This run uses the ASAP7 PDK with modified .lib files. The gates' delay, capacitance and power values were changed, so the results differ from those of the original ASAP7. The other PDK files (.lef, .gds, wire RC) are unchanged.

`src/rtl/cmd_queue_irq_coalesce.sv`:
```
// rtl/cmd_queue_irq_coalesce.sv - per-source interrupt coalescer with req/ack output
//
// Purpose: counts rising edges of irq_sq / irq_cq, fires a source once its pending
// count reaches cfg_thresh (0 acts as 1) or its timer reaches cfg_timeout (0 = off),
// and presents one request at a time to the interrupt controller on irq_req/irq_ack.
// When both sources fire together the grant alternates against the last granted source.
//
// Ports:
//   aclk, aresetn           clock, asynchronous active-low reset
//   irq_sq, irq_cq          interrupt levels from the command queue (rising edge = event)
//   cfg_en                  coalescer enable
//   cfg_thresh              events per interrupt
//   cfg_timeout             cycles from first pending event to forced fire
//   irq_req, irq_ack        request held until acknowledged
//   irq_vec                 0 = SQ, 1 = CQ
//   irq_evt_cnt             events folded into the current request
//   stat_clr, stat_sq_cnt, stat_cq_cnt   acked-request counters (CMD_QUEUE_IRQ_STATS_EN only)
//
// Build option: define CMD_QUEUE_IRQ_STATS_EN to add the statistics counters.

module cmd_queue_irq_coalesce #(
   parameter int C_CNT_WIDTH = 8,
   parameter int C_TMR_WIDTH = 16
) (
   input  logic                   aclk,
   input  logic                   aresetn,
   input  logic                   irq_sq,
   input  logic                   irq_cq,
   input  logic                   cfg_en,
   input  logic [C_CNT_WIDTH-1:0] cfg_thresh,
   input  logic [C_TMR_WIDTH-1:0] cfg_timeout,
   output logic                   irq_req,
   output logic                   irq_vec,
   output logic [C_CNT_WIDTH-1:0] irq_evt_cnt,
   input  logic                   irq_ack
`ifdef CMD_QUEUE_IRQ_STATS_EN
   ,
   input  logic                   stat_clr,
   output logic [31:0]            stat_sq_cnt,
   output logic [31:0]            stat_cq_cnt
`endif
);

   localparam logic [C_CNT_WIDTH-1:0] CNT_ONE = C_CNT_WIDTH'(1);
   localparam logic [C_CNT_WIDTH-1:0] CNT_MAX = '1;
   localparam logic [C_TMR_WIDTH-1:0] TMR_ONE = C_TMR_WIDTH'(1);
   localparam logic [C_TMR_WIDTH-1:0] TMR_MAX = '1;

   typedef enum logic {S_IDLE, S_REQ} state_t;

   state_t                 state, state_nxt;
   logic [1:0]             irq_in;     // index 0 = SQ, 1 = CQ
   logic [1:0]             prev;
   logic [1:0]             evt;
   logic [1:0]             fire;
   logic [1:0]             grant_oh;
   logic                   last_src;   // last granted source, drives round-robin
   logic [C_CNT_WIDTH-1:0] pend [2];
   logic [C_TMR_WIDTH-1:0] tmr  [2];
   logic [C_CNT_WIDTH-1:0] thresh_eff;

   assign irq_in     = {irq_cq, irq_sq};
   assign thresh_eff = (cfg_thresh == '0) ? CNT_ONE : cfg_thresh;
   assign irq_req    = (state == S_REQ);

   always_comb begin
      evt  = '0;
      fire = '0;
      for (int i = 0; i < 2; i++) begin
         evt[i]  = cfg_en & irq_in[i] & ~prev[i];
         fire[i] = (pend[i] != '0) &&
                   ((pend[i] >= thresh_eff) ||
                    ((cfg_timeout != '0) && (tmr[i] >= cfg_timeout)));
      end
   end

   // Next-state / grant selection
   always_comb begin
      state_nxt = state;
      grant_oh  = '0;
      case (state)
         S_IDLE: begin
            if (cfg_en && (fire != '0)) begin
               state_nxt = S_REQ;
               if (fire == 2'b11)
                  grant_oh = last_src ? 2'b01 : 2'b10;
               else
                  grant_oh = fire;
            end
         end
         S_REQ: begin
            if (irq_ack)
               state_nxt = S_IDLE;
         end
         default: state_nxt = S_IDLE;
      endcase
   end

   always_ff @(posedge aclk or negedge aresetn) begin
      if (!aresetn) begin
         state       <= S_IDLE;
         irq_vec     <= 1'b0;
         irq_evt_cnt <= '0;
         last_src    <= 1'b1;   // so the first contested grant goes to SQ
      end else begin
         state <= state_nxt;
         if (grant_oh != '0) begin
            irq_vec     <= grant_oh[1];
            last_src    <= grant_oh[1];
            irq_evt_cnt <= grant_oh[1] ? pend[1] : pend[0];
         end
      end
   end

   // Per-source edge detect, pending counter and timeout timer
   always_ff @(posedge aclk or negedge aresetn) begin
      if (!aresetn) begin
         prev <= '0;
         for (int i = 0; i < 2; i++) begin
            pend[i] <= '0;
            tmr[i]  <= '0;
         end
      end else begin
         prev <= irq_in;
         for (int i = 0; i < 2; i++) begin
            if (grant_oh[i]) begin
               // an event landing on the grant edge starts the next batch
               pend[i] <= evt[i] ? CNT_ONE : '0;
               tmr[i]  <= '0;
            end else if (!cfg_en) begin
               pend[i] <= '0;
               tmr[i]  <= '0;
            end else begin
               if (evt[i] && (pend[i] != CNT_MAX))
                  pend[i] <= pend[i] + CNT_ONE;
               if (pend[i] == '0)
                  tmr[i] <= '0;
               else if (tmr[i] != TMR_MAX)
                  tmr[i] <= tmr[i] + TMR_ONE;
            end
         end
      end
   end

`ifdef CMD_QUEUE_IRQ_STATS_EN
   always_ff @(posedge aclk or negedge aresetn) begin
      if (!aresetn) begin
         stat_sq_cnt <= '0;
         stat_cq_cnt <= '0;
      end else if (stat_clr) begin
         stat_sq_cnt <= '0;
         stat_cq_cnt <= '0;
      end else if ((state == S_REQ) && irq_ack) begin
         if (!irq_vec && (stat_sq_cnt != 32'hFFFF_FFFF))
            stat_sq_cnt <= stat_sq_cnt + 32'd1;
         if (irq_vec && (stat_cq_cnt != 32'hFFFF_FFFF))
            stat_cq_cnt <= stat_cq_cnt + 32'd1;
      end
   end
`endif

endmodule

```
`config.mk`:
```
export PLATFORM = asap7
export DESIGN_NAME = cmd_queue_irq_coalesce
export DESIGN_NICKNAME = d
export VERILOG_FILES = /design/src/rtl/cmd_queue_irq_coalesce.sv
export SDC_FILE = /design/constraint.sdc
export NUM_CORES = 1
export LEC_CHECK = 0
export ABC_AREA = 1
export BUFFER_PORTS_ARGS = -buffer_cell BUFx2_ASAP7_75t_R
export CAP_MARGIN = 20
export CORE_AREA = 1.5 1.5 15.2 12
export CORNER = TC
export CTS_CLUSTER_SIZE = 12
export DETAILED_ROUTE_END_ITERATION = 12
export DIE_AREA = 0 0 16.7 13.5
export PLACE_DENSITY = 0.76
export SLEW_MARGIN = 20
export SYNTH_ARGS = -nofsm -noshare
export SYNTH_HDL_FRONTEND = slang
export SYNTH_SLANG_ARGS = --single-unit
export TC_NLDM_LIB_FILES = /design/modified/asap7sc7p5t_AO_RVT_TT_nldm_211120.lib /design/modified/asap7sc7p5t_INVBUF_RVT_TT_nldm_220122.lib /design/modified/asap7sc7p5t_OA_RVT_TT_nldm_211120.lib /design/modified/asap7sc7p5t_SIMPLE_RVT_TT_nldm_211120.lib /design/modified/asap7sc7p5t_SEQ_RVT_TT_nldm_220123.lib
```
`constraint.sdc`:
```
# times in ps, capacitances in fF
create_clock -name aclk -period 297 [get_ports aclk]
set_clock_uncertainty 15 [all_clocks]
set_input_delay 59.4 -clock aclk [delete_from_list [all_inputs] [get_ports aclk]]
set_output_delay 59.4 -clock aclk [all_outputs]
set_load 2 [all_outputs]
```
`asap7_excerpts/config.mk`:
```
# From asap7/config.mk (excerpt)
# A value set with ?= is a default, which the design's own settings replace.
export DONT_USE_CELLS          = *x1p*_ASAP7* *xp*_ASAP7*
export DONT_USE_CELLS          += SDF* ICG*
export IO_PLACER_H             ?= M4
export IO_PLACER_V             ?= M5
export PLACE_DENSITY ?= 0.60
export MIN_ROUTING_LAYER       ?= M2
export MIN_CLK_ROUTING_LAYER   ?= M4
export MAX_ROUTING_LAYER       ?= M7
```
`asap7_excerpts/tech.lef`:
```
# From asap7/lef/asap7_tech_1x_201209.lef (excerpt)
LAYER M1
  TYPE ROUTING ;
  DIRECTION VERTICAL ;
  PITCH 0.036 ;
  WIDTH 0.018 ;
END M1
LAYER M2
  TYPE ROUTING ;
  DIRECTION HORIZONTAL ;
  WIDTH 0.018 ;
  PITCH 0.045 0.036 ;
END M2
LAYER M3
  TYPE ROUTING ;
  DIRECTION VERTICAL ;
  PITCH 0.036 ;
  WIDTH 0.018 ;
END M3
LAYER M4
  TYPE ROUTING ;
  DIRECTION HORIZONTAL ;
  PITCH 0.048 ;
  WIDTH 0.024 ;
END M4
LAYER M5
  TYPE ROUTING ;
  DIRECTION VERTICAL ;
  PITCH 0.048 ;
  WIDTH 0.024 ;
END M5
LAYER M6
  TYPE ROUTING ;
  DIRECTION HORIZONTAL ;
  PITCH 0.064 ;
  WIDTH 0.032 ;
END M6
LAYER M7
  TYPE ROUTING ;
  DIRECTION VERTICAL ;
  PITCH 0.064 ;
  WIDTH 0.032 ;
  TYPE ROUTING ;
  DIRECTION VERTICAL ;
END M7
# From asap7/lef/asap7sc7p5t_28_R_1x_220121a.lef (excerpt)
SITE asap7sc7p5t
  CLASS CORE ;
  SIZE 0.054 BY 0.270 ;
END asap7sc7p5t
```
`asap7_excerpts/setRC.tcl`:
```
# From asap7/setRC.tcl (excerpt)
# Resistance in kohm and capacitance in fF, per um of wire. Final timing uses extracted values instead.
set_layer_rc -layer M2 -resistance 4.62311E-02 -capacitance 1.84542E-01
set_layer_rc -layer M3 -resistance 3.63251E-02 -capacitance 1.53955E-01
set_layer_rc -layer M4 -resistance 2.03083E-02 -capacitance 1.89434E-01
set_layer_rc -layer M5 -resistance 1.93005E-02 -capacitance 1.71593E-01
set_layer_rc -layer M6 -resistance 1.18619E-02 -capacitance 1.76146E-01
set_layer_rc -layer M7 -resistance 1.25311E-02 -capacitance 1.47030E-01
set_wire_rc -signal -resistance 3.23151E-02 -capacitance 1.73323E-01
set_wire_rc -clock -resistance 5.13971E-02 -capacitance 1.44549E-01
```
`asap7_excerpts/modified/cells.lib`:
```
/* Modified .lib (not the original ASAP7 values) */
/* An excerpt, not the whole library; the values are the modified ones that the flow read. It holds,
   for a selection of cell families, the type with the most instances after synthesis of the first
   run. It also covers part of the worst setup path after layout of the first run. Some of that
   path's arcs have their delay table, with only the index points near the path's slews and loads.
   Further tables are examples, with their first few index points only. Units and nominal
   conditions, the same in each file, are given once. Everything else is left out. */
/* /design/modified/asap7sc7p5t_AO_RVT_TT_nldm_211120.lib (modified) */
library (asap7sc7p5t_AO_RVT_TT_nldm_211120) {
  delay_model : table_lookup;
  capacitive_load_unit (1,ff);
  leakage_power_unit : "1pW";
  time_unit : "1ps";
  voltage_unit : "1V";
  nom_voltage : 0.7;
  lu_table_template (delay_template_7x7_x1) {
    variable_1 : input_net_transition;
    variable_2 : total_output_net_capacitance;
  }
  cell (AO21x1_ASAP7_75t_R) {
    area : 0.08748;
    leakage_power () {
      value : 42.4665;
    }
    pin (Y) {
      direction : output;
      function : "(A1 * A2) + (B)";
      max_capacitance : 46.08;
      timing () {
        related_pin : "A1";
        timing_sense : positive_unate;
        timing_type : combinational;
        cell_rise (delay_template_7x7_x1) {
          index_1 ("5, 10, 20");
          index_2 ("0.72, 1.44");
          values ( \
            "19.8576, 23.7552", \
            "21.1771, 25.0728", \
            "23.6008, 27.5006" \
          );
        }
      }
    }
    pin (A1) {
      direction : input;
      capacitance : 0.511543;
    }
    pin (A2) {
      direction : input;
      capacitance : 0.524418;
    }
    pin (B) {
      direction : input;
      capacitance : 0.525078;
    }
  }
}
/* /design/modified/asap7sc7p5t_INVBUF_RVT_TT_nldm_220122.lib (modified) */
library (asap7sc7p5t_INVBUF_RVT_TT_nldm_211120) {
  lu_table_template (delay_template_7x7_x1) {
    variable_1 : input_net_transition;
    variable_2 : total_output_net_capacitance;
  }
  cell (BUFx12f_ASAP7_75t_R) {
    area : 0.26244;
    pin (Y) {
      direction : output;
      function : "A";
      max_capacitance : 368.64;
      timing () {
        related_pin : "A";
        timing_sense : positive_unate;
        timing_type : combinational;
        cell_fall (delay_template_7x7_x1) {
          index_1 ("20, 40");
          index_2 ("5.76, 11.52");
          values ( \
            "15.352, 17.0263", \
            "19.588, 21.3177" \
          );
        }
      }
    }
    pin (A) {
      direction : input;
      capacitance : 1.64002;
    }
  }
  cell (BUFx2_ASAP7_75t_R) {
    area : 0.0729;
    leakage_power () {
      value : 100.955;
    }
    pin (Y) {
      direction : output;
      function : "A";
      max_capacitance : 92.16;
    }
    pin (A) {
      direction : input;
      capacitance : 0.373995;
    }
  }
  cell (INVx1_ASAP7_75t_R) {
    area : 0.04374;
    leakage_power () {
      value : 27.1142;
    }
    pin (Y) {
      direction : output;
      function : "!A";
      max_capacitance : 46.08;
      timing () {
        related_pin : "A";
        timing_sense : negative_unate;
        timing_type : combinational;
        cell_fall (delay_template_7x7_x1) {
          index_1 ("10, 20, 40");
          index_2 ("0.72, 1.44, 2.88");
          values ( \
            "8.56145, 11.2772, 16.4688", \
            "11.2178, 14.8455, 20.4259", \
            "14.7286, 19.7831, 27.2874" \
          );
        }
      }
    }
    pin (A) {
      direction : input;
      capacitance : 0.588932;
    }
  }
}
/* /design/modified/asap7sc7p5t_OA_RVT_TT_nldm_211120.lib (modified) */
library (asap7sc7p5t_OA_RVT_TT_nldm_211120) {
  lu_table_template (delay_template_7x7_x1) {
    variable_1 : input_net_transition;
    variable_2 : total_output_net_capacitance;
  }
  cell (OAI21x1_ASAP7_75t_R) {
    area : 0.11664;
    leakage_power () {
      value : 91.0553;
    }
    pin (Y) {
      direction : output;
      function : "(!A1 * !A2) + (!B)";
      max_capacitance : 46.08;
      timing () {
        related_pin : "A1";
        timing_sense : negative_unate;
        timing_type : combinational;
        cell_rise (delay_template_7x7_x1) {
          index_1 ("5, 10, 20");
          index_2 ("0.72, 1.44");
          values ( \
            "10.7449, 13.7087", \
            "12.3225, 15.3161", \
            "15.595, 18.7439" \
          );
        }
      }
    }
    pin (A1) {
      direction : input;
      capacitance : 1.1124;
    }
    pin (A2) {
      direction : input;
      capacitance : 0.952497;
    }
    pin (B) {
      direction : input;
      capacitance : 1.25069;
    }
  }
}
/* /design/modified/asap7sc7p5t_SIMPLE_RVT_TT_nldm_211120.lib (modified) */
library (asap7sc7p5t_SIMPLE_RVT_TT_nldm_211120) {
  lu_table_template (delay_template_7x7_x1) {
    variable_1 : input_net_transition;
    variable_2 : total_output_net_capacitance;
  }
  power_lut_template (power_template_7x7_x1) {
    variable_1 : input_transition_time;
    variable_2 : total_output_net_capacitance;
  }
  cell (AND3x1_ASAP7_75t_R) {
    area : 0.08748;
    leakage_power () {
      value : 69.5244;
    }
    pin (Y) {
      direction : output;
      function : "(A * B * C)";
      max_capacitance : 46.08;
      timing () {
        related_pin : "A";
        timing_sense : positive_unate;
        timing_type : combinational;
        cell_rise (delay_template_7x7_x1) {
          index_1 ("5, 10, 20");
          index_2 ("0.72, 1.44");
          values ( \
            "16.4274, 19.2642", \
            "17.3993, 20.2715", \
            "19.5488, 22.3385" \
          );
        }
      }
    }
    pin (A) {
      direction : input;
      capacitance : 0.477702;
    }
    pin (B) {
      direction : input;
      capacitance : 0.447942;
    }
    pin (C) {
      direction : input;
      capacitance : 0.447355;
    }
  }
  cell (MAJx2_ASAP7_75t_R) {
    area : 0.13122;
    leakage_power () {
      value : 137.649;
    }
    pin (Y) {
      direction : output;
      function : "(A * B) + (A * C) + (B * C)";
      max_capacitance : 92.16;
      timing () {
        related_pin : "A";
        timing_sense : positive_unate;
        timing_type : combinational;
        cell_rise (delay_template_7x7_x1) {
          index_1 ("5, 10, 20");
          index_2 ("1.44, 2.88");
          values ( \
            "23.9872, 28.2436", \
            "25.62, 29.868", \
            "29.2005, 33.4319" \
          );
        }
      }
    }
    pin (A) {
      direction : input;
      capacitance : 0.543832;
    }
    pin (B) {
      direction : input;
      capacitance : 1.02622;
    }
    pin (C) {
      direction : input;
      capacitance : 0.872699;
    }
  }
  cell (NAND2x1_ASAP7_75t_R) {
    area : 0.08748;
    leakage_power () {
      value : 60.2154;
    }
    pin (Y) {
      direction : output;
      function : "(!A) + (!B)";
      max_capacitance : 46.08;
      timing () {
        related_pin : "A";
        timing_sense : negative_unate;
        timing_type : combinational;
        cell_rise (delay_template_7x7_x1) {
          index_1 ("10, 20");
          index_2 ("1.44, 2.88, 5.76");
          values ( \
            "11.0624, 15.2688, 23.642", \
            "13.6908, 17.9493, 26.322" \
          );
        }
      }
      internal_power () {
        related_pin : "B";
        rise_power (power_template_7x7_x1) {
          index_1 ("5, 10");
          index_2 ("0.72, 1.44, 2.88");
          values ( \
            "0.124093, 0.129029, 0.133027", \
            "0.119211, 0.123078, 0.127552" \
          );
        }
      }
    }
    pin (A) {
      direction : input;
      capacitance : 0.970379;
    }
    pin (B) {
      direction : input;
      capacitance : 0.970524;
    }
  }
  cell (NAND2x2_ASAP7_75t_R) {
    area : 0.1458;
    pin (Y) {
      direction : output;
      function : "(!A) + (!B)";
      max_capacitance : 92.16;
      timing () {
        related_pin : "A";
        timing_sense : negative_unate;
        timing_type : combinational;
        cell_fall (delay_template_7x7_x1) {
          index_1 ("5, 10, 20");
          index_2 ("2.88, 5.76");
          values ( \
            "6.97689, 10.0185", \
            "7.95474, 11.008", \
            "9.51504, 12.795" \
          );
        }
      }
    }
    pin (A) {
      direction : input;
      capacitance : 1.88361;
    }
    pin (B) {
      direction : input;
      capacitance : 1.99873;
    }
  }
  cell (NOR2x1_ASAP7_75t_R) {
    area : 0.08748;
    leakage_power () {
      value : 32.0045;
    }
    pin (Y) {
      direction : output;
      function : "(!A * !B)";
      max_capacitance : 46.08;
      timing () {
        related_pin : "A";
        timing_sense : negative_unate;
        timing_type : combinational;
        cell_rise (delay_template_7x7_x1) {
          index_1 ("10, 20, 40");
          index_2 ("0.72, 1.44");
          values ( \
            "8.93795, 11.2815", \
            "10.9165, 13.5242", \
            "13.5547, 16.696" \
          );
        }
      }
      internal_power () {
        related_pin : "B";
        rise_power (power_template_7x7_x1) {
          index_1 ("5, 10");
          index_2 ("0.72, 1.44, 2.88");
          values ( \
            "0.187026, 0.190692, 0.193326", \
            "0.181097, 0.186737, 0.188302" \
          );
        }
      }
    }
    pin (A) {
      direction : input;
      capacitance : 1.00136;
    }
    pin (B) {
      direction : input;
      capacitance : 1.01718;
    }
  }
  cell (OR4x1_ASAP7_75t_R) {
    area : 0.10206;
    leakage_power () {
      value : 55.0727;
    }
    pin (Y) {
      direction : output;
      function : "(A) + (B) + (C) + (D)";
      max_capacitance : 46.08;
      timing () {
        related_pin : "A";
        timing_sense : positive_unate;
        timing_type : combinational;
        cell_rise (delay_template_7x7_x1) {
          index_1 ("5, 10");
          index_2 ("0.72, 1.44, 2.88");
          values ( \
            "16.1958, 19.8746, 26.8622", \
            "18.2297, 21.8911, 28.8852" \
          );
        }
      }
    }
    pin (A) {
      direction : input;
      capacitance : 0.447131;
    }
    pin (B) {
      direction : input;
      capacitance : 0.413891;
    }
    pin (C) {
      direction : input;
      capacitance : 0.410833;
    }
    pin (D) {
      direction : input;
      capacitance : 0.425424;
    }
  }
  cell (TIEHIx1_ASAP7_75t_R) {
    area : 0.04374;
    leakage_power () {
      value : 0.350733;
    }
    pin (H) {
      direction : output;
      function : "1";
    }
  }
  cell (XOR2x2_ASAP7_75t_R) {
    area : 0.16038;
    leakage_power () {
      value : 98.1109;
    }
    pin (Y) {
      direction : output;
      function : "(A * !B) + (!A * B)";
      max_capacitance : 92.16;
      timing () {
        related_pin : "A";
        timing_sense : positive_unate;
        timing_type : combinational;
        when : "!B";
        cell_rise (delay_template_7x7_x1) {
          index_1 ("5, 10, 20");
          index_2 ("1.44, 2.88");
          values ( \
            "17.9179, 20.9567", \
            "18.8562, 21.893", \
            "20.5961, 23.6186" \
          );
        }
      }
    }
    pin (A) {
      direction : input;
      capacitance : 0.893212;
    }
    pin (B) {
      direction : input;
      capacitance : 0.94287;
    }
  }
}
/* /design/modified/asap7sc7p5t_SEQ_RVT_TT_nldm_220123.lib (modified) */
library (asap7sc7p5t_SEQ_RVT_TT_nldm_220123) {
  lu_table_template (delay_template_7x7) {
    variable_1 : input_net_transition;
    variable_2 : total_output_net_capacitance;
  }
  power_lut_template (passive_power_template_7x1) {
    variable_1 : input_transition_time;
  }
  cell (DFFASRHQNx1_ASAP7_75t_R) {
    area : 0.37908;
    leakage_power () {
      value : 193.332;
    }
    pin (QN) {
      direction : output;
      function : "IQN";
      max_capacitance : 46.08;
      timing () {
        related_pin : "CLK";
        timing_sense : non_unate;
        timing_type : rising_edge;
        cell_fall (delay_template_7x7) {
          index_1 ("5, 10, 20, 40");
          index_2 ("1.44, 2.88");
          values ( \
            "60.4583, 69.9047", \
            "62.2522, 71.7032", \
            "65.7456, 75.1984", \
            "71.6372, 81.0929" \
          );
        }
      }
    }
    pin (CLK) {
      direction : input;
      capacitance : 0.421238;
      internal_power () {
        when : "(!D * !RESETN * !SETN * !QN)";
        rise_power (passive_power_template_7x1) {
          index_1 ("5, 10, 20");
          values ( \
            "0.18424, 0.182235, 0.178867" \
          );
        }
      }
    }
    pin (D) {
      direction : input;
      capacitance : 0.511128;
    }
    pin (RESETN) {
      direction : input;
      capacitance : 0.673209;
    }
    pin (SETN) {
      direction : input;
      capacitance : 0.9823;
    }
    ff (IQN,IQNN) {
      clear : "!SETN";
      clocked_on : "CLK";
      next_state : "!D";
      preset : "!RESETN";
    }
  }
}
```
The following results are with the modified .lib, not the original.
### Word level (Yosys, flattened, before mapping)

Index checks and enable logic that the tools add are counted.

| storage, ports and cells | value |
|---|---|
| register bits | 61 |
| output and inout bits | 10 |

| cells by class | value |
|---|---|
| $add $sub $neg | 4 |
| $lt $le $gt $ge | 4 |
| eq/ne operators | 9 |
| multiplexer cells | 25 |
| bitwise operators | 7 |
| reductions and logical operators | 17 |

Operators with widths:

| kind | count |
|---|---|
| two-way mux 16 bit | 8 |
| two-way mux 8 bit | 8 |
| adder 16 x 1 -> 16 bit, second input constant | 2 |
| >= comparator 16 bit | 2 |
| inequality test 16 bit, second input constant | 2 |
| logical NOT 8 bit | 3 |
| adder 8 x 1 -> 8 bit, second input constant | 2 |
| >= comparator 8 bit | 2 |
| inequality test 8 bit, second input constant | 2 |
| nonzero test 16 bit | 1 |
| nonzero test 8 bit | 2 |
| two-way mux 2 bit | 4 |
| inequality test 4 x 1 -> 1 bit, second input constant | 2 |
| logical AND 1 bit | 7 |
| inequality test 3 x 1 -> 1 bit, second input constant | 2 |
| AND 1 bit | 4 |
| two-way mux 1 bit | 4 |
| nonzero test 2 bit | 2 |
| inverter 1 bit | 3 |
| equality test 2 bit, second input constant | 1 |
| logical OR 1 bit | 2 |
| case mux 1 bit (2 select lines) | 1 |

### Longest topological paths before layout

Gate-level depths: netlist of the first run.

| depth | value |
|---|---|
| word-level depth | 10 |
| depth in mapped cells | 20 |

### Worst setup path before layout of the first run

OpenSTA, ideal clock, no wires.

| path | value |
|---|---|
| kind | reg-to-reg |
| start point | register tmr[18] in the netlist's numbering |
| end point | register tmr[26] in the netlist's numbering |
| data arrival time | 292.8 ps |
| data required time | 262.7 ps |
| slack | -30.1 ps |
| stages on the path, launching flop included | 12 |
| path buffers | 0 |
| period minus slack after synthesis | 327.1 ps |
| path through | DFFASRHQNx1 -> INVx1 -> AND3x1 -> AND3x1 -> AND2x2 -> AND3x2 -> NAND3x1 -> NOR2x1 -> NAND3x2 -> AND3x1 -> XOR2x2 -> NOR2x2 |

| on the way | value |
|---|---|
| cells in the longest elaborated chain, start to end | 9 |
| elaborated cells on any way between the ends | 17 |
| classes of those cells | 1 x add/sub; 1 x order compare; 3 x eq/ne; 7 x mux; 5 x reduce/logical |

RTL lines:

| what | line | RTL |
|---|---|---|
| start, declared | 59 | `logic [C_TMR_WIDTH-1:0] tmr [2];` |
| start signal, assigned by index | 139 | `tmr[i] <= tmr[i] + TMR_ONE;` |
| >= comparator 16 bit | 73 | `((cfg_timeout != '0) && (tmr[i] >= cfg_timeout)));` |
| logical AND 1 bit | 73 |  |
| logical OR 1 bit | 72 | `((pend[i] >= thresh_eff) \|\|` |
| logical AND 1 bit | 71 | `fire[i] = (pend[i] != '0) &&` |
| equality test 2 bit / nonzero test 2 bit (equally long branches) | 85, 83 |  |
| two-way mux 2 bit / logical AND 1 bit (equally long branches) | 85, 83 |  |
| two-way mux 2 bit | 83 | `if (cfg_en && (fire != '0)) begin` |
| two-way mux 2 bit | 81 | `case (state)` |
| inequality test 4 x 1 -> 1 bit (no source line) / two-way mux 16 bit (equally long branches) | -- |  |

Parallel ways exist; a longest one is shown, timed or not. The select of a mux whose other input is x is not followed.
A chain may end at the register's enable or synchronous reset.

### Worst setup path after layout of the first run

| path | value |
|---|---|
| start point | register tmr[4] in the netlist's numbering |
| end point | register tmr[1] in the netlist's numbering |

Same word-level chain as after synthesis.

### Use of the excerpt's cells after synthesis of the first run

Instances and area:

| cell | count | area (um^2) |
|---|---|---|
| NAND2x1 | 125 | 10.935 |
| NOR2x1 | 88 | 7.698 |
| INVx1 | 70 | 3.062 |
| DFFASRHQNx1 | 61 | 23.124 |
| AND3x1 | 38 | 3.324 |
| XOR2x2 | 22 | 3.528 |
| BUFx2 | 21 | 1.531 |
| OAI21x1 | 14 | 1.633 |
| AO21x1 | 14 | 1.225 |
| NAND2x2 | 9 | 1.312 |
| MAJx2 | 6 | 0.787 |
| OR4x1 | 3 | 0.306 |
| BUFx12f | 2 | 0.525 |
| TIEHIx1 | 1 | 0.044 |
| types not in the excerpt (24) | 145 | 18.473 |
| total | 619 | 77.507 |

### Worst setup path after layout of the first run, arc by arc

With extracted wires. A load is pins plus wire; the timer also models wire resistance, so a delay can differ from the table's value at that load.

| launch | value |
|---|---|
| kind | reg-to-reg |
| clock arrival at the launching flip-flop | 41.1 ps |

Arc by arc:

| cell | pins | transitions | input wire delay (ps) | slew at the input (ps) | output load (fF) | cell delay (ps) | arrival at the output (ps) |
|---|---|---|---|---|---|---|---|
| DFFASRHQNx1 | CLK to QN | rise to fall | 0.0 | 14.5 | 2.02 | 67.5 | 108.7 |
| NOR2x1 | B to Y | fall to rise | 0.1 | 33.8 | 1.79 | 16.7 | 125.5 |
| INVx1 | A to Y | rise to fall | 0.1 | 21.0 | 1.20 | 13.8 | 139.4 |
| NAND2x1 | A to Y | fall to rise | 0.2 | 14.9 | 1.48 | 12.4 | 152.0 |
| NOR3x1 | C to Y | rise to fall | 0.2 | 15.0 | 0.99 | 13.1 | 165.2 |
| NAND2x1 | A to Y | fall to rise | 0.1 | 14.2 | 2.13 | 14.1 | 179.4 |
| NAND2x2 | B to Y | rise to fall | 0.2 | 19.0 | 1.01 | 6.8 | 186.4 |
| NAND2x1 | B to Y | fall to rise | 0.1 | 7.4 | 1.22 | 8.2 | 194.7 |
| NAND2x1 | B to Y | rise to fall | 0.2 | 12.7 | 2.53 | 10.2 | 205.0 |
| NAND2x2 | B to Y | fall to rise | 0.6 | 15.0 | 2.33 | 10.0 | 215.6 |
| NAND2x2 | B to Y | rise to fall | 0.3 | 12.8 | 3.91 | 9.2 | 225.1 |
| NAND2x1 | B to Y | fall to rise | 0.4 | 13.8 | 0.98 | 9.1 | 234.6 |
| NAND2x1 | A to Y | rise to fall | 0.0 | 15.4 | 2.96 | 12.1 | 246.7 |
| NAND2x2 | B to Y | fall to rise | 0.2 | 17.0 | 3.20 | 11.9 | 258.8 |
| NOR2x2 | B to Y | rise to fall | 0.4 | 15.8 | 3.36 | 11.4 | 270.6 |
| NOR2x2 | B to Y | fall to rise | 0.7 | 14.1 | 3.00 | 11.6 | 282.8 |
| NAND2x2 | A to Y | rise to fall | 0.2 | 16.8 | 4.62 | 10.5 | 293.5 |
| BUFx12f | A to Y | fall to fall | 0.9 | 21.5 | 10.84 | 15.5 | 310.0 |
| NOR2x1 | A to Y | fall to rise | 4.0 | 15.9 | 0.70 | 10.0 | 324.0 |

| end of the path | value |
|---|---|
| data arrival time | 324.1 ps |
| data required time | 305.4 ps |
| slack | -18.7 ps |

The following results are with the modified .lib, not the original.
==> metrics.md, run 1 <==
| Metric | Value |
|---|---|
| DRT M2 WL | `between 600 and 700 um` |
| Grt ovf | `0` |
| Top fanout value on the critical path | `5` |
| Main synth FF type | `DFFASRHQNx1` |
| Root buf cell | `BUFx4` |
| Crit path arrival time | `324 ps` |
| Wire length on M3 | `772 um` |
| Antenna viol nets, final | `0` |
| Initial DRC Count | `between 100 and 150` |
| Crit path kind | `register to register` |
| First-pass GRT wire length | `between 2 and 3 mm` |
| Via count | `5,670` |
| Sequential share of the synthesized area | `roughly 30%` |
| Core area | `140 um^2` |
| Tmin final | `~320 ps` |
| Tot GR Track Use | `8.97%` |
| Num ports | `40` |
| MaxCap Viol Count | `0` |
| Antenna diodes | `0` |
| DRC viols | `0` |
| Ranking of synthesized cells by area | `DFFASRHQNx1, NAND2x1, NOR2x1` |
| Dpl cells | `860` |
| RSZ-0062 raised after global routing | `yes` |
| Die area | `approximately 230 um^2` |
| Area leader, netlist | `DFFASRHQNx1` |
| TritonCTS clock tree | `built` |
| Synthesis Warnings | `1` |
| # H-tree levels | `3` |
| Synth Instances | `about 620` |
| Post-synthesis cell type count | `38` |
| Vias in the first global route | `between 5,000 and 6,000` |
| Maximum vdd drop | `0.00243 V` |
| PnR worst setup slack | `-18.7 ps` |
| Synth Cell Area | `roughly 78 um^2` |
| Starting Density | `55.3%` |
| Synthesized area per cell | `between 0.1 and 0.15 um^2` |
| Standby leakage power | `about 73 nW` |
| Worst-skew pair later-pin latency | `between 40 and 50 ps` |
| WL M4 | `around 180 um` |
| Clock sinks | `a little over 60` |
| Fillers | `about 640` |
| Launching element type of the critical path | `register` |
| Reg2reg path depth | `18` |
| Final hold vios | `0` |
| Die height | `between 10 and 15 um` |
| GPL Wtd Cong | `between 0.5 and 0.6` |
| Required @ worst endpoint | `305 ps` |
| Share of cells above drive strength 1 | `39.6%` |
| # port buffers | `39` |
| Design Power | `around 0.00043 W` |
| F_max | `about 3200 MHz` |
| CP endpoint kind | `register` |
| Final period util | `106%` |
| Worst-path clk slew | `roughly 15 ps` |
| Synthesized flop and latch total | `about 60` |
| DR pass1 iterations | `4` |
| Fin cells | `roughly 900` |
| DR vias/cell | `around 6.3` |
| Pwr Density | `4150 mW/mm^2` |
| Slew Limit Fails | `0` |
| Commonest non-fill, non-tap cell in the layout | `BUFx6f` |
| Wirelength, routed | `around 1.6 mm` |
| Highest metal used | `M5` |
| Largest net degree at the start of global routing | `36` |
| Setup-failing EPs final | `between 50 and 60` |
| Most frequent cells in the layout | `BUFx6f, NAND2x1, NOR2x1, INVx1` |
| Final HPWL DP | `1.29 mm` |
| Buffer levels on the longest clock path | `2` |
| Chip width | `between 15 and 20 um` |
| Outcome | `finished with violations` |
| Worst-margin pin slew | `between 80 and 90 ps` |
| CTS Buf Count | `9` |
| Drt wl/cell | `between 1.5 and 2 um` |
| Min-delay worst type | `input port to asynchronous set/reset pin` |
| Area Overhead vs Synth | `33.7%` |
| Synth top area share | `between 20 and 30%` |
| Slew headroom | `about three quarters` |
| Async SR Flop Fraction | `100%` |
| Layout Nets | `about 850` |
| Row cnt | `38` |
| Failing checks | `negative setup slack` |
## power breakdown
part,leakage (nW),switching [W],total [W],internal [W]
registers,6.12,0.00000720,0.000119,0.000112
logic,65.5,0.0000740,0.000123,0.0000494
clock network,1.79,0.0000869,0.000188,0.000101
total,73.4,0.000168,0.000430,0.000262
## cell families after synthesis
family	after synthesis	synth area share [%]
flops	61	29.8
simple gates	345	44.5
compound gates	51	7.22
fa+ha+maj	6	1.02
other cells	1	0.0564
xor+xnor	33	6.94
buf+inv	122	10.5
## flip-flops by register name, indices dropped and copies added, names as in the netlist
| signal | cells |
|---|---|
| prev | 2 |
| pend | 16 |
| irq_evt_cnt | 8 |
| irq_req | 1 |
| irq_vec | 1 |
| tmr | 32 |
| last_src | 1 |
## final cells by class
cell class | count | area, um^2 | share of cell area [%]
multi-input cells | 435 | 47.7 | 46.0
repair buffers | 174 | 22.6 | 21.8
well taps | 76 | 2.22 | 2.14
tie cells | 61 | 2.67 | 2.58
inverters | 74 | 3.38 | 3.26
flip-flops and latches | 61 | 23.1 | 22.3
clock inverters | 3 | 0.219 | 0.211
clock buffers | 13 | 1.71 | 1.65
## cells in the mapped netlist, types with 9 or more instances
cell / number
NAND2x1: 125
NOR2x1: 88
INVx1: 70
DFFASRHQNx1: 61
AND3x1: 38
AND2x2: 24
XOR2x2: 22
BUFx2: 21
NOR2x2: 20
NAND3x1: 16
AO21x1: 14
OAI21x1: 14
BUFx3: 13
AOI21x1: 12
NAND2x2: 9
## per-stage QoR
stage / utilization, % / setup slack (ps) / setup TNS (ps) / area (um^2) / hold WS [ps]
2_1_floorplan: - / -20.1 / -465 / 80.6 / 16.7
3_3_place_gp: 69.5 / -16.3 / -483 / 97.5 / 45.7
3_5_place_dp: 69.5 / -22.7 / -639 / 97.5 / 45.8
4_1_cts: 72.7 / -11.9 / -274 / 102 / 3.84
5_1_grt: 73.9 / -28.0 / -1030 / 104 / 2.61
6_report: 73.9 / -18.7 / -563 / 104 / 3.63
## per-layer routing
layer / vias up / global-route usage (%)
M7: - / 0
M6: 0 / 0
M5: 0 / 2.36
M4: 46 / 2.48
M3: 318 / 17.1
M2: 3097 / 21.8
M1: 2209 / -
## repair_timing
item                                   CTS  global route
gates resized for setup                 12            15
cloned                                   1             1
setup endpoints to repair               53            58
setup buffers                           11             8
hold buffers                             2             0
pin swaps                               14            17
endpoints found under the hold margin    2             0
## worst max-delay path: stages, from the launching register on
cell and delay (ps):
DFFASRHQNx1 68, NOR2x1 17, INVx1 14, NAND2x1 12, NOR3x1 13, NAND2x1 14, NAND2x2 7, NAND2x1 8
NAND2x1 10, NAND2x2 10, NAND2x2 9, NAND2x1 9, NAND2x1 12, NAND2x2 12, NOR2x2 11, NOR2x2 12
NAND2x2 11, BUFx12f 16, NOR2x1 10
## path summary, 6_finish.rpt
path / end / from / slack (ps)
worst max-delay path: tmr[1] / tmr[4] / -19
worst min-delay path: tmr[13] / aresetn / 4
worst max register to register: tmr[1] / tmr[4] / -19
worst min register to register: irq_req / irq_req / 48
max in group asynchronous: pend[15] / aresetn / 197
min in group aclk: irq_req / irq_ack / 7
Note: power is estimated with default switching activity, not from simulation.
==> inputs of run 2 (changes only) <==
==> constraint.sdc (replaced) <==
# times in ps, capacitances in fF
create_clock -name aclk -period 297 [get_ports aclk]
set_clock_uncertainty 15 [all_clocks]
set_input_delay 29.7 -clock aclk [delete_from_list [all_inputs] [get_ports aclk]]
set_output_delay 29.7 -clock aclk [all_outputs]
set_load 2 [all_outputs]
The following results are with the modified .lib, not the original.
==> run 2 against run 1 <==
The run still ends with negative setup slack unresolved; cell area fell by 2.9%; first-iteration DRC count fell by 7.1%; non-clock buffer count fell by 14; critical path depth did not move; maximum frequency rose by 0.10%; wire length fell by 3.6%; combinational power fell by 5%; sequential cell count did not move; via count fell by 1.6%; hold slack improved by 0.27 ps; global-route usage fell by 0.19 points; core utilization fell by 2.2 points; critical path type unchanged; largest cell class unchanged.
==> metrics.md, run 2 (same netlist as run 1, synthesis figures left out) <==
| Metric | Value |
|---|---|
| Outcome | `finished with violations (unchanged)` |
| Failing checks | `negative setup slack (unchanged)` |
| Core area | `140 um^2 (unchanged)` |
| M4 GRT Util | `2.22% (was 2.48%)` |
| Tot GR Track Use | `8.78% (was 8.97%)` |
| Launching element type of the critical path | `register (unchanged)` |
| Routing usage on M2 | `20.7% (was 21.8%)` |
| Standby leakage power | `68.6 nW (was 73.4 nW)` |
| Buffer levels on the longest clock path | `2 (unchanged)` |
| PnR worst setup slack | `-18.4 ps (was -18.7 ps)` |
| Crit path arrival time | `323 ps (was 324 ps)` |
| CTS Buf Count | `9 (unchanged)` |
| Finished Cell Area | `101 um^2 (was 104 um^2)` |
| DRC viols | `0 (unchanged)` |
| Commonest non-fill, non-tap cell in the layout | `NAND2x1 (was BUFx6f)` |
| Die height | `13.5 um (unchanged)` |
| Drt wl/cell | `1.78 um (was 1.82 um)` |
| Die area | `225 um^2 (unchanged)` |
| Num ports | `40 (unchanged)` |
| Min-delay worst type | `input port to register (was input port to asynchronous set/reset pin)` |
| Wirelength, routed | `1.57 mm (was 1.63 mm)` |
| Share of cells above drive strength 1 | `38.3% (was 39.6%)` |
| TritonCTS clock tree | `built (unchanged)` |
| Gr busiest metal | `M2 (unchanged)` |
| CP dominant cell by count | `NAND2x1 (unchanged)` |
| Maximum vdd drop | `0.00222 V (was 0.00243 V)` |
| Tmin final | `315 ps (was 316 ps)` |
| Antenna viol nets, final | `0 (unchanged)` |
| Clock sinks | `61 (unchanged)` |
| Top reg by flops | `tmr (unchanged)` |
| Biggest regs | `tmr: 32 flops, pend: 16 flops, irq_evt_cnt: 8 flops (unchanged)` |
| First-pass GRT wire length | `2.58 mm (was 2.62 mm)` |
| Most frequent cells in the layout | `NAND2x1, BUFx6f, NOR2x1, INVx1 (was BUFx6f, NAND2x1, NOR2x1, INVx1)` |
| Dpl cell area | `94.1 um^2 (was 97.5 um^2)` |
| Largest net degree at the start of global routing | `41 (was 36)` |
| # port buffers | `39 (unchanged)` |
| Crit-path leading delay family | `simple AND/OR/NAND/NOR gates (unchanged)` |
| Worst-skew pair later-pin latency | `42 ps (about the same)` |
| DRT M2 WL | `600 um (was 630 um)` |
| Via count | `5,579 (was 5,670)` |
| DR vias/cell | `6.32 (about the same)` |
| Hold WS | `3.90 ps (was 3.63 ps)` |
| CP bufs+invs | `2 (unchanged)` |
| F_max | `3170 MHz (about the same)` |
| Slew Limit Fails | `0 (unchanged)` |
| Crit-path cells | `INVx1 > NAND2x1 > NAND2x1 > NOR3x1 > NAND2x1 > NAND2x2 > NAND2x1 > NAND2x1 > NAND2x2 > NAND2x2 > NAND2x1 > NAND2x1 > NAND2x2 > NOR2x2 > NOR2x2 > NAND2x2 > BUFx12f > NOR2x2 (was NOR2x1 > INVx1 > NAND2x1 > NOR3x1 > NAND2x1 > NAND2x2 > NAND2x1 > NAND2x1 > NAND2x2 > NAND2x2 > NAND2x1 > NAND2x1 > NAND2x2 > NOR2x2 > NOR2x2 > NAND2x2 > BUFx12f > NOR2x1)` |
| Setup-failing EPs final | `48 (was 58)` |
| CP endpoint kind | `register (unchanged)` |
| Number of flip-flops under the largest register name | `32 (unchanged)` |
| GPL Wtd Cong | `0.573 (was 0.562)` |
| Chip width | `16.7 um (unchanged)` |
| Design Power | `0.000406 W (was 0.000430 W)` |
| WL M4 | `156 um (was 178 um)` |
| Vias in the first global route | `5,451 (was 5,485)` |
| Layout Nets | `832 (was 846)` |
| Row cnt | `38 (unchanged)` |
| Root buf cell | `BUFx4 (unchanged)` |
| Fin Setup TNS | `-419 ps (was -563 ps)` |
| Finished Core Util | `71.7% (was 73.9%)` |
| Top fanout value on the critical path | `6 (was 5)` |
| Required @ worst endpoint | `305 ps (about the same)` |
| # H-tree levels | `3 (unchanged)` |
| Wire length on M3 | `769 um (was 772 um)` |
| RSZ-0062 raised after global routing | `yes (unchanged)` |
| Area Overhead vs Synth | `29.8% (was 33.7%)` |
| Grt ovf | `0 (unchanged)` |
| GR Util M3 | `17.6% (was 17.1%)` |
| Slew headroom | `78.9% (was 73.6%)` |
| Final hold vios | `0 (unchanged)` |
| Crit path kind | `register to register (unchanged)` |
| Slowest stage delay, CP | `64 ps (was 68 ps)` |
| CP max stage cell | `DFFASRHQNx1 (unchanged)` |
| MaxCap Viol Count | `0 (unchanged)` |
| Starting Density | `55.3% (unchanged)` |
| Pwr Density | `4030 mW/mm^2 (was 4150 mW/mm^2)` |
| Antenna diodes | `0 (unchanged)` |
| Worst-path clk slew | `15 ps (about the same)` |
| Worst-margin pin slew | `67.5 ps (was 84.4 ps)` |
| DR pass1 iterations | `4 (unchanged)` |
| Final HPWL DP | `1.24 mm (was 1.29 mm)` |
| Initial DRC Count | `105 (was 113)` |
| Final period util | `106% (about the same)` |
-- run 2: cell types whose count changed in the layout (fill, tap and decap cells not counted), moves of 2 or more --
cell	before	now
BUFx2	41	53
NOR2x2	27	24
NAND2x2	18	16
NAND2x1	116	118
AND3x4	3	5
INVx2	11	13
BUFx6f	131	105
AND3x1	33	31
NOR2x1	81	84
-- run 2: repair_timing --
| action | 4_1_cts | 5_1_grt |
|---|---|---|
| hold buffers | 14 | 0 |
| pin swaps | 21 | 8 |
| cloned | 1 | 0 |
| setup buffers | 13 | 3 |
| endpoints found under the hold margin | 26 | 0 |
| endpoints found under the setup margin | 56 | 58 |
| gates resized for setup | 18 | 5 |
-- run 2: layer usage --
| metal | vias up | part of all wire [%] |
|---|---|---|
| M1 | 2182 | - |
| M2 | 3051 | 38 |
| M3 | 299 | 49 |
| M4 | 47 | 9.9 |
| M5 | 0 | 3.0 |
| M6 | 0 | 0 |
| M7 | - | 0 |
-- run 2: worst paths after layout --
kind	start	endpoint	slack, ps	cells after the start
worst max-delay path	tmr[5]	tmr[12]	-18	18
worst min-delay path	irq_sq	prev[0]	4	4
worst max register to register	tmr[5]	tmr[12]	-18	18
worst min register to register	irq_evt_cnt[7]	irq_evt_cnt[7]	50	1
max in group asynchronous	aresetn	last_src	208	5
min in group asynchronous	aresetn	tmr[14]	6	5
-- run 2: where the power goes --
part / switching (W) / internal [W]
logic: 0.0000719 / 0.0000447
registers: 0.00000713 / 0.000112
clock network: 0.0000839 / 0.0000861
-- run 2: final cells by class --
| cell class | count | area [um^2] |
|---|---|---|
| multi-input combinational | 435 | 47.7 |
| fill | 660 | 39.6 |
| sequential | 61 | 23.1 |
| timing repair buffer | 160 | 19.7 |
| inverter | 74 | 3.38 |
| tie | 61 | 2.67 |
| tap | 76 | 2.22 |
| clock buffer | 12 | 1.47 |
| clock inverter | 4 | 0.262 |
-- run 2: worst reg2reg max path: cells and delay by family, from the launching register on --
kind	cells	stage delay [ps]
buffers and inverters	2	40
DFF	1	64
and+or+nand+nor	16	179
-- run 2: metrics by stage --
stage	cells	setup slack [ps]
finish	883	-18.4
global route	883	-27.6
floorplan	679	-20.1
detailed placement	837	-19.1
global placement	837	-11.1
CTS	881	-13.3
==> inputs of run 3 (changes only) <==
Settings changed: ABC_AREA 1 to unset, CELL_PAD_IN_SITES_DETAIL_PLACEMENT set to 1, CELL_PAD_IN_SITES_GLOBAL_PLACEMENT set to 1, CORE_AREA 1.5 1.5 15.2 12 to 1.5 1.5 17.4 13.7, DIE_AREA 0 0 16.7 13.5 to 0 0 18.9 15.2, PLACE_DENSITY 0.76 to 0.61.
The following results are with the modified .lib, not the original.
==> run 3 against run 2 <==
The run still ends with negative setup slack unresolved; non-clock buffer count increased by 45; sequential cell count is the same; global-route usage shrank 1.4 points; synthesized area down 16%; cell area shrank 4.0%; core utilization shrank 21 points; first-iteration DRC count fell by 21%.
==> metrics.md, run 3 <==
| Metric | Value |
|---|---|
| Worst-path clk slew | `15 ps (about the same)` |
| Share of cells above drive strength 1 | `52.2% (was 38.3%)` |
| Area leader, netlist | `DFFASRHQNx1 (unchanged)` |
| Wire length on M3 | `790 um (was 769 um)` |
| CP max stage cell | `DFFASRHQNx1 (unchanged)` |
| Crit path kind | `register to register (unchanged)` |
| Tot GR Track Use | `7.42% (was 8.78%)` |
| Worst-margin pin slew | `91.0 ps (was 67.5 ps)` |
| First-pass GRT wire length | `2.72 mm (was 2.58 mm)` |
| CP dominant cell by count | `BUFx6f (was NAND2x1)` |
| Slowest stage delay, CP | `67 ps (was 64 ps)` |
| Pwr Density | `4020 mW/mm^2 (was 4030 mW/mm^2)` |
| Sequential share of the synthesized area | `35.5% (was 29.8%)` |
| Vias in the first global route | `5,163 (was 5,451)` |
| Row cnt | `44 (was 38)` |
| Main synth FF type | `DFFASRHQNx1 (unchanged)` |
| Number of flip-flops under the largest register name | `32 (unchanged)` |
| Highest metal used | `M5 (unchanged)` |
| Layout Nets | `732 (was 832)` |
| Top cells by count, synth | `DFFASRHQNx1, INVx1, BUFx2 (was NAND2x1, NOR2x1, INVx1)` |
| # H-tree levels | `3 (unchanged)` |
| Flop-to-flop setup slack | `-117 ps (was -18 ps)` |
| F_max | `2410 MHz (was 3170 MHz)` |
| Clock share of power | `48.0% (was 41.9%)` |
| WHS Path Cells | `4 (unchanged)` |
| Count leader, synth | `DFFASRHQNx1 (was NAND2x1)` |
| CP endpoint kind | `register (unchanged)` |
| Area Overhead vs Synth | `48.2% (was 29.8%)` |
| Largest net degree at the start of global routing | `34 (was 41)` |
| CTS Buf Count | `9 (unchanged)` |
| Clock sinks | `61 (unchanged)` |
| Final HPWL DP | `1.35 mm (was 1.24 mm)` |
| Antenna viol nets, final | `0 (unchanged)` |
| Slew headroom | `71.6% (was 78.9%)` |
| Tmin final | `414 ps (was 315 ps)` |
| Synthesized flop and latch total | `61 (unchanged)` |
| Starting Density | `34.5% (was 55.3%)` |
| Num ports | `40 (unchanged)` |
| Flop pwr share | `27.1% (was 29.3%)` |
| Finished Core Util | `51.2% (was 71.7%)` |
| DR vias/cell | `6.76 (was 6.32)` |
| Min-delay worst type | `input port to register (unchanged)` |
| Cell internal pwr | `0.000250 W (was 0.000243 W)` |
| Grt ovf | `0 (unchanged)` |
| Chip width | `18.9 um (was 16.7 um)` |
| TritonCTS clock tree | `built (unchanged)` |
| Via count | `5,375 (was 5,579)` |
| R2R Path End | `pend[9] (was tmr[12])` |
| Top fanout value on the critical path | `7 (was 6)` |
| Final hold vios | `0 (unchanged)` |
| WL M4 | `123 um (was 156 um)` |
| Biggest regs | `tmr: 32 flops, pend: 16 flops, irq_evt_cnt: 8 flops (unchanged)` |
| Failing checks | `negative setup slack (unchanged)` |
| Synth Cell Area | `65.2 um^2 (was 77.5 um^2)` |
| Hold Path End | `prev[0] (unchanged)` |
| Core area | `189 um^2 (was 140 um^2)` |
| Post-synthesis cell type count | `37 (was 38)` |
| Commonest non-fill, non-tap cell in the layout | `BUFx6f (was NAND2x1)` |
| Design Power | `0.000388 W (was 0.000406 W)` |
| Switching power | `0.000138 W (was 0.000163 W)` |
| Power share of the combinational group | `24.9% (was 28.8%)` |
| Most frequent cells in the layout | `BUFx6f, DFFASRHQNx1, TIEHIx1, BUFx2, INVx1 (was NAND2x1, BUFx6f, NOR2x1, INVx1)` |
| Synth top area share | `35.5% (was 29.8%)` |
| Standby leakage power | `72.9 nW (was 68.6 nW)` |
| Outcome | `finished with violations (unchanged)` |
| Hold WS | `3.66 ps (was 3.90 ps)` |
| Die height | `15.2 um (was 13.5 um)` |
| DRT M2 WL | `764 um (was 600 um)` |
| Buffer levels on the longest clock path | `2 (unchanged)` |
| Launching element type of the critical path | `register (unchanged)` |
| Initial DRC Count | `83 (was 105)` |
| Reg-to-Reg Start | `tmr[0] (was tmr[5])` |
| Ranking of synthesized cells by area | `DFFASRHQNx1, XNOR2x2, BUFx2 (was DFFASRHQNx1, NAND2x1, NOR2x1)` |
| DR pass1 iterations | `4 (unchanged)` |
| Top reg by flops | `tmr (unchanged)` |
| MaxCap Viol Count | `0 (unchanged)` |
| Switching share of total power | `35.5% (was 40.2%)` |
| Drt wl/cell | `2.18 um (was 1.78 um)` |
| DRC viols | `0 (unchanged)` |
| Async SR Flop Fraction | `100% (unchanged)` |
| Maximum vdd drop | `0.00239 V (was 0.00222 V)` |
| Synthesized area per cell | `0.138 um^2 (was 0.125 um^2)` |
| Die area | `287 um^2 (was 225 um^2)` |
| Crit path arrival time | `424 ps (was 323 ps)` |
| Reg2reg path depth | `11 (was 18)` |
| Fin Setup TNS | `-6408 ps (was -419 ps)` |
| RSZ-0062 raised after global routing | `yes (unchanged)` |
| Synth Instances | `471 (was 619)` |
| # port buffers | `39 (unchanged)` |
| Dpl ws | `-121 ps (was -19.1 ps)` |
| HP Start | `irq_sq (unchanged)` |
| PnR worst setup slack | `-117 ps (was -18.4 ps)` |
| Required @ worst endpoint | `306 ps (was 305 ps)` |
| Final period util | `140% (was 106%)` |
| GPL Wtd Cong | `0.556 (was 0.573)` |
| Crit-path cells | `AO222x2 > OA211x2 > OA211x2 > OR5x1 > AO21x2 > AO21x2 > BUFx6f > AO21x1 > BUFx6f > BUFx6f > NOR2x2 (was INVx1 > NAND2x1 > NAND2x1 > NOR3x1 > NAND2x1 > NAND2x2 > NAND2x1 > NAND2x1 > NAND2x2 > NAND2x2 > NAND2x1 > NAND2x1 > NAND2x2 > NOR2x2 > NOR2x2 > NAND2x2 > BUFx12f > NOR2x2)` |
| Root buf cell | `BUFx4 (unchanged)` |
| Synthesis Warnings | `1 (unchanged)` |
| Wirelength, routed | `1.73 mm (was 1.57 mm)` |
| Setup-failing EPs final | `59 (was 48)` |
| Antenna diodes | `0 (unchanged)` |
| Slew Limit Fails | `0 (unchanged)` |
| Worst-skew pair later-pin latency | `42 ps (about the same)` |
## run 3: changes by cell type after synthesis, moves of 23 or more
cell / previous run / this run
INVx1: 70 / 41
XNOR2x2: 5 / 36
NOR2x1: 88 / 26
OR3x1: 0 / 28
NAND2x1: 125 / 24
AND3x1: 38 / 15
## run 3: repair_timing
item,CTS,global route
setup buffers,0,5
pin swaps,14,16
resized for setup,6,17
hold endpoints to repair,38,0
gates cloned,1,1
hold buffers,17,0
setup endpoints to repair,59,59
## run 3: layout make-up
cell class | instances | area (um^2)
multi-input cells | 323 | 38.3
flip-flops and latches | 61 | 23.1
clock buffers | 13 | 1.71
tie cells | 61 | 2.67
repair buffers | 205 | 26.2
fillers | 1211 | 92.1
clock inverters | 3 | 0.219
well taps | 88 | 2.57
inverters | 41 | 1.79
## run 3: per-layer routing
metal	track usage [%]	vias to the layer above
M1	-	2032
M2	18.7	3057
M3	13.7	239
M4	1.83	47
M5	1.94	0
M6	0	0
M7	0	-
## run 3: stage by stage
step	std cells	cell area, um^2
3_5_place_dp	755	91.0
6_report	795	96.5
4_1_cts	789	94.7
5_1_grt	795	96.5
2_1_floorplan	531	68.7
3_3_place_gp	755	91.0
## run 3: worst max path at each step
stage,start,end,slack (ps)
global route,tmr[1],tmr[28],-125
finish,tmr[0],pend[9],-117
CTS,tmr[1],tmr[28],-116
global placement,cfg_timeout[2],irq_evt_cnt[4],-119
floorplan,tmr[1],tmr[14],-132
detailed placement,cfg_timeout[2],irq_evt_cnt[7],-121
## run 3: kinds of logic after synthesis
| group | Yosys count | share of synthesized area, % |
|---|---|---|
| and+or+nand+nor | 174 | 24.7 |
| other | 1 | 0.0671 |
| buffers and inverters | 86 | 8.23 |
| DFF | 61 | 35.5 |
| xor gates and xnor gates | 43 | 10.6 |
| adders and majority gates | 9 | 1.81 |
| AOI/OAI and AO/OA | 97 | 19.2 |
## run 3: power by group through the flow
stage,registers [W],clock network [W],logic (W)
finish,0.000105,0.000186,0.0000964
global route,0.000105,0.000197,0.000102
CTS,0.000105,0.000190,0.0000918
detailed placement,0.000108,0,0.0000878
global placement,0.000107,0,0.0000869
floorplan,0.000107,0,0.0000446
## run 3: worst max-delay path, delay by kind of cell, from the launching register on
kind / cells / cell delay (ps)
DFF: 1 / 67
AOI/OAI and AO/OA: 6 / 219
buffers and inverters: 3 / 41
and+or+nand+nor: 2 / 51
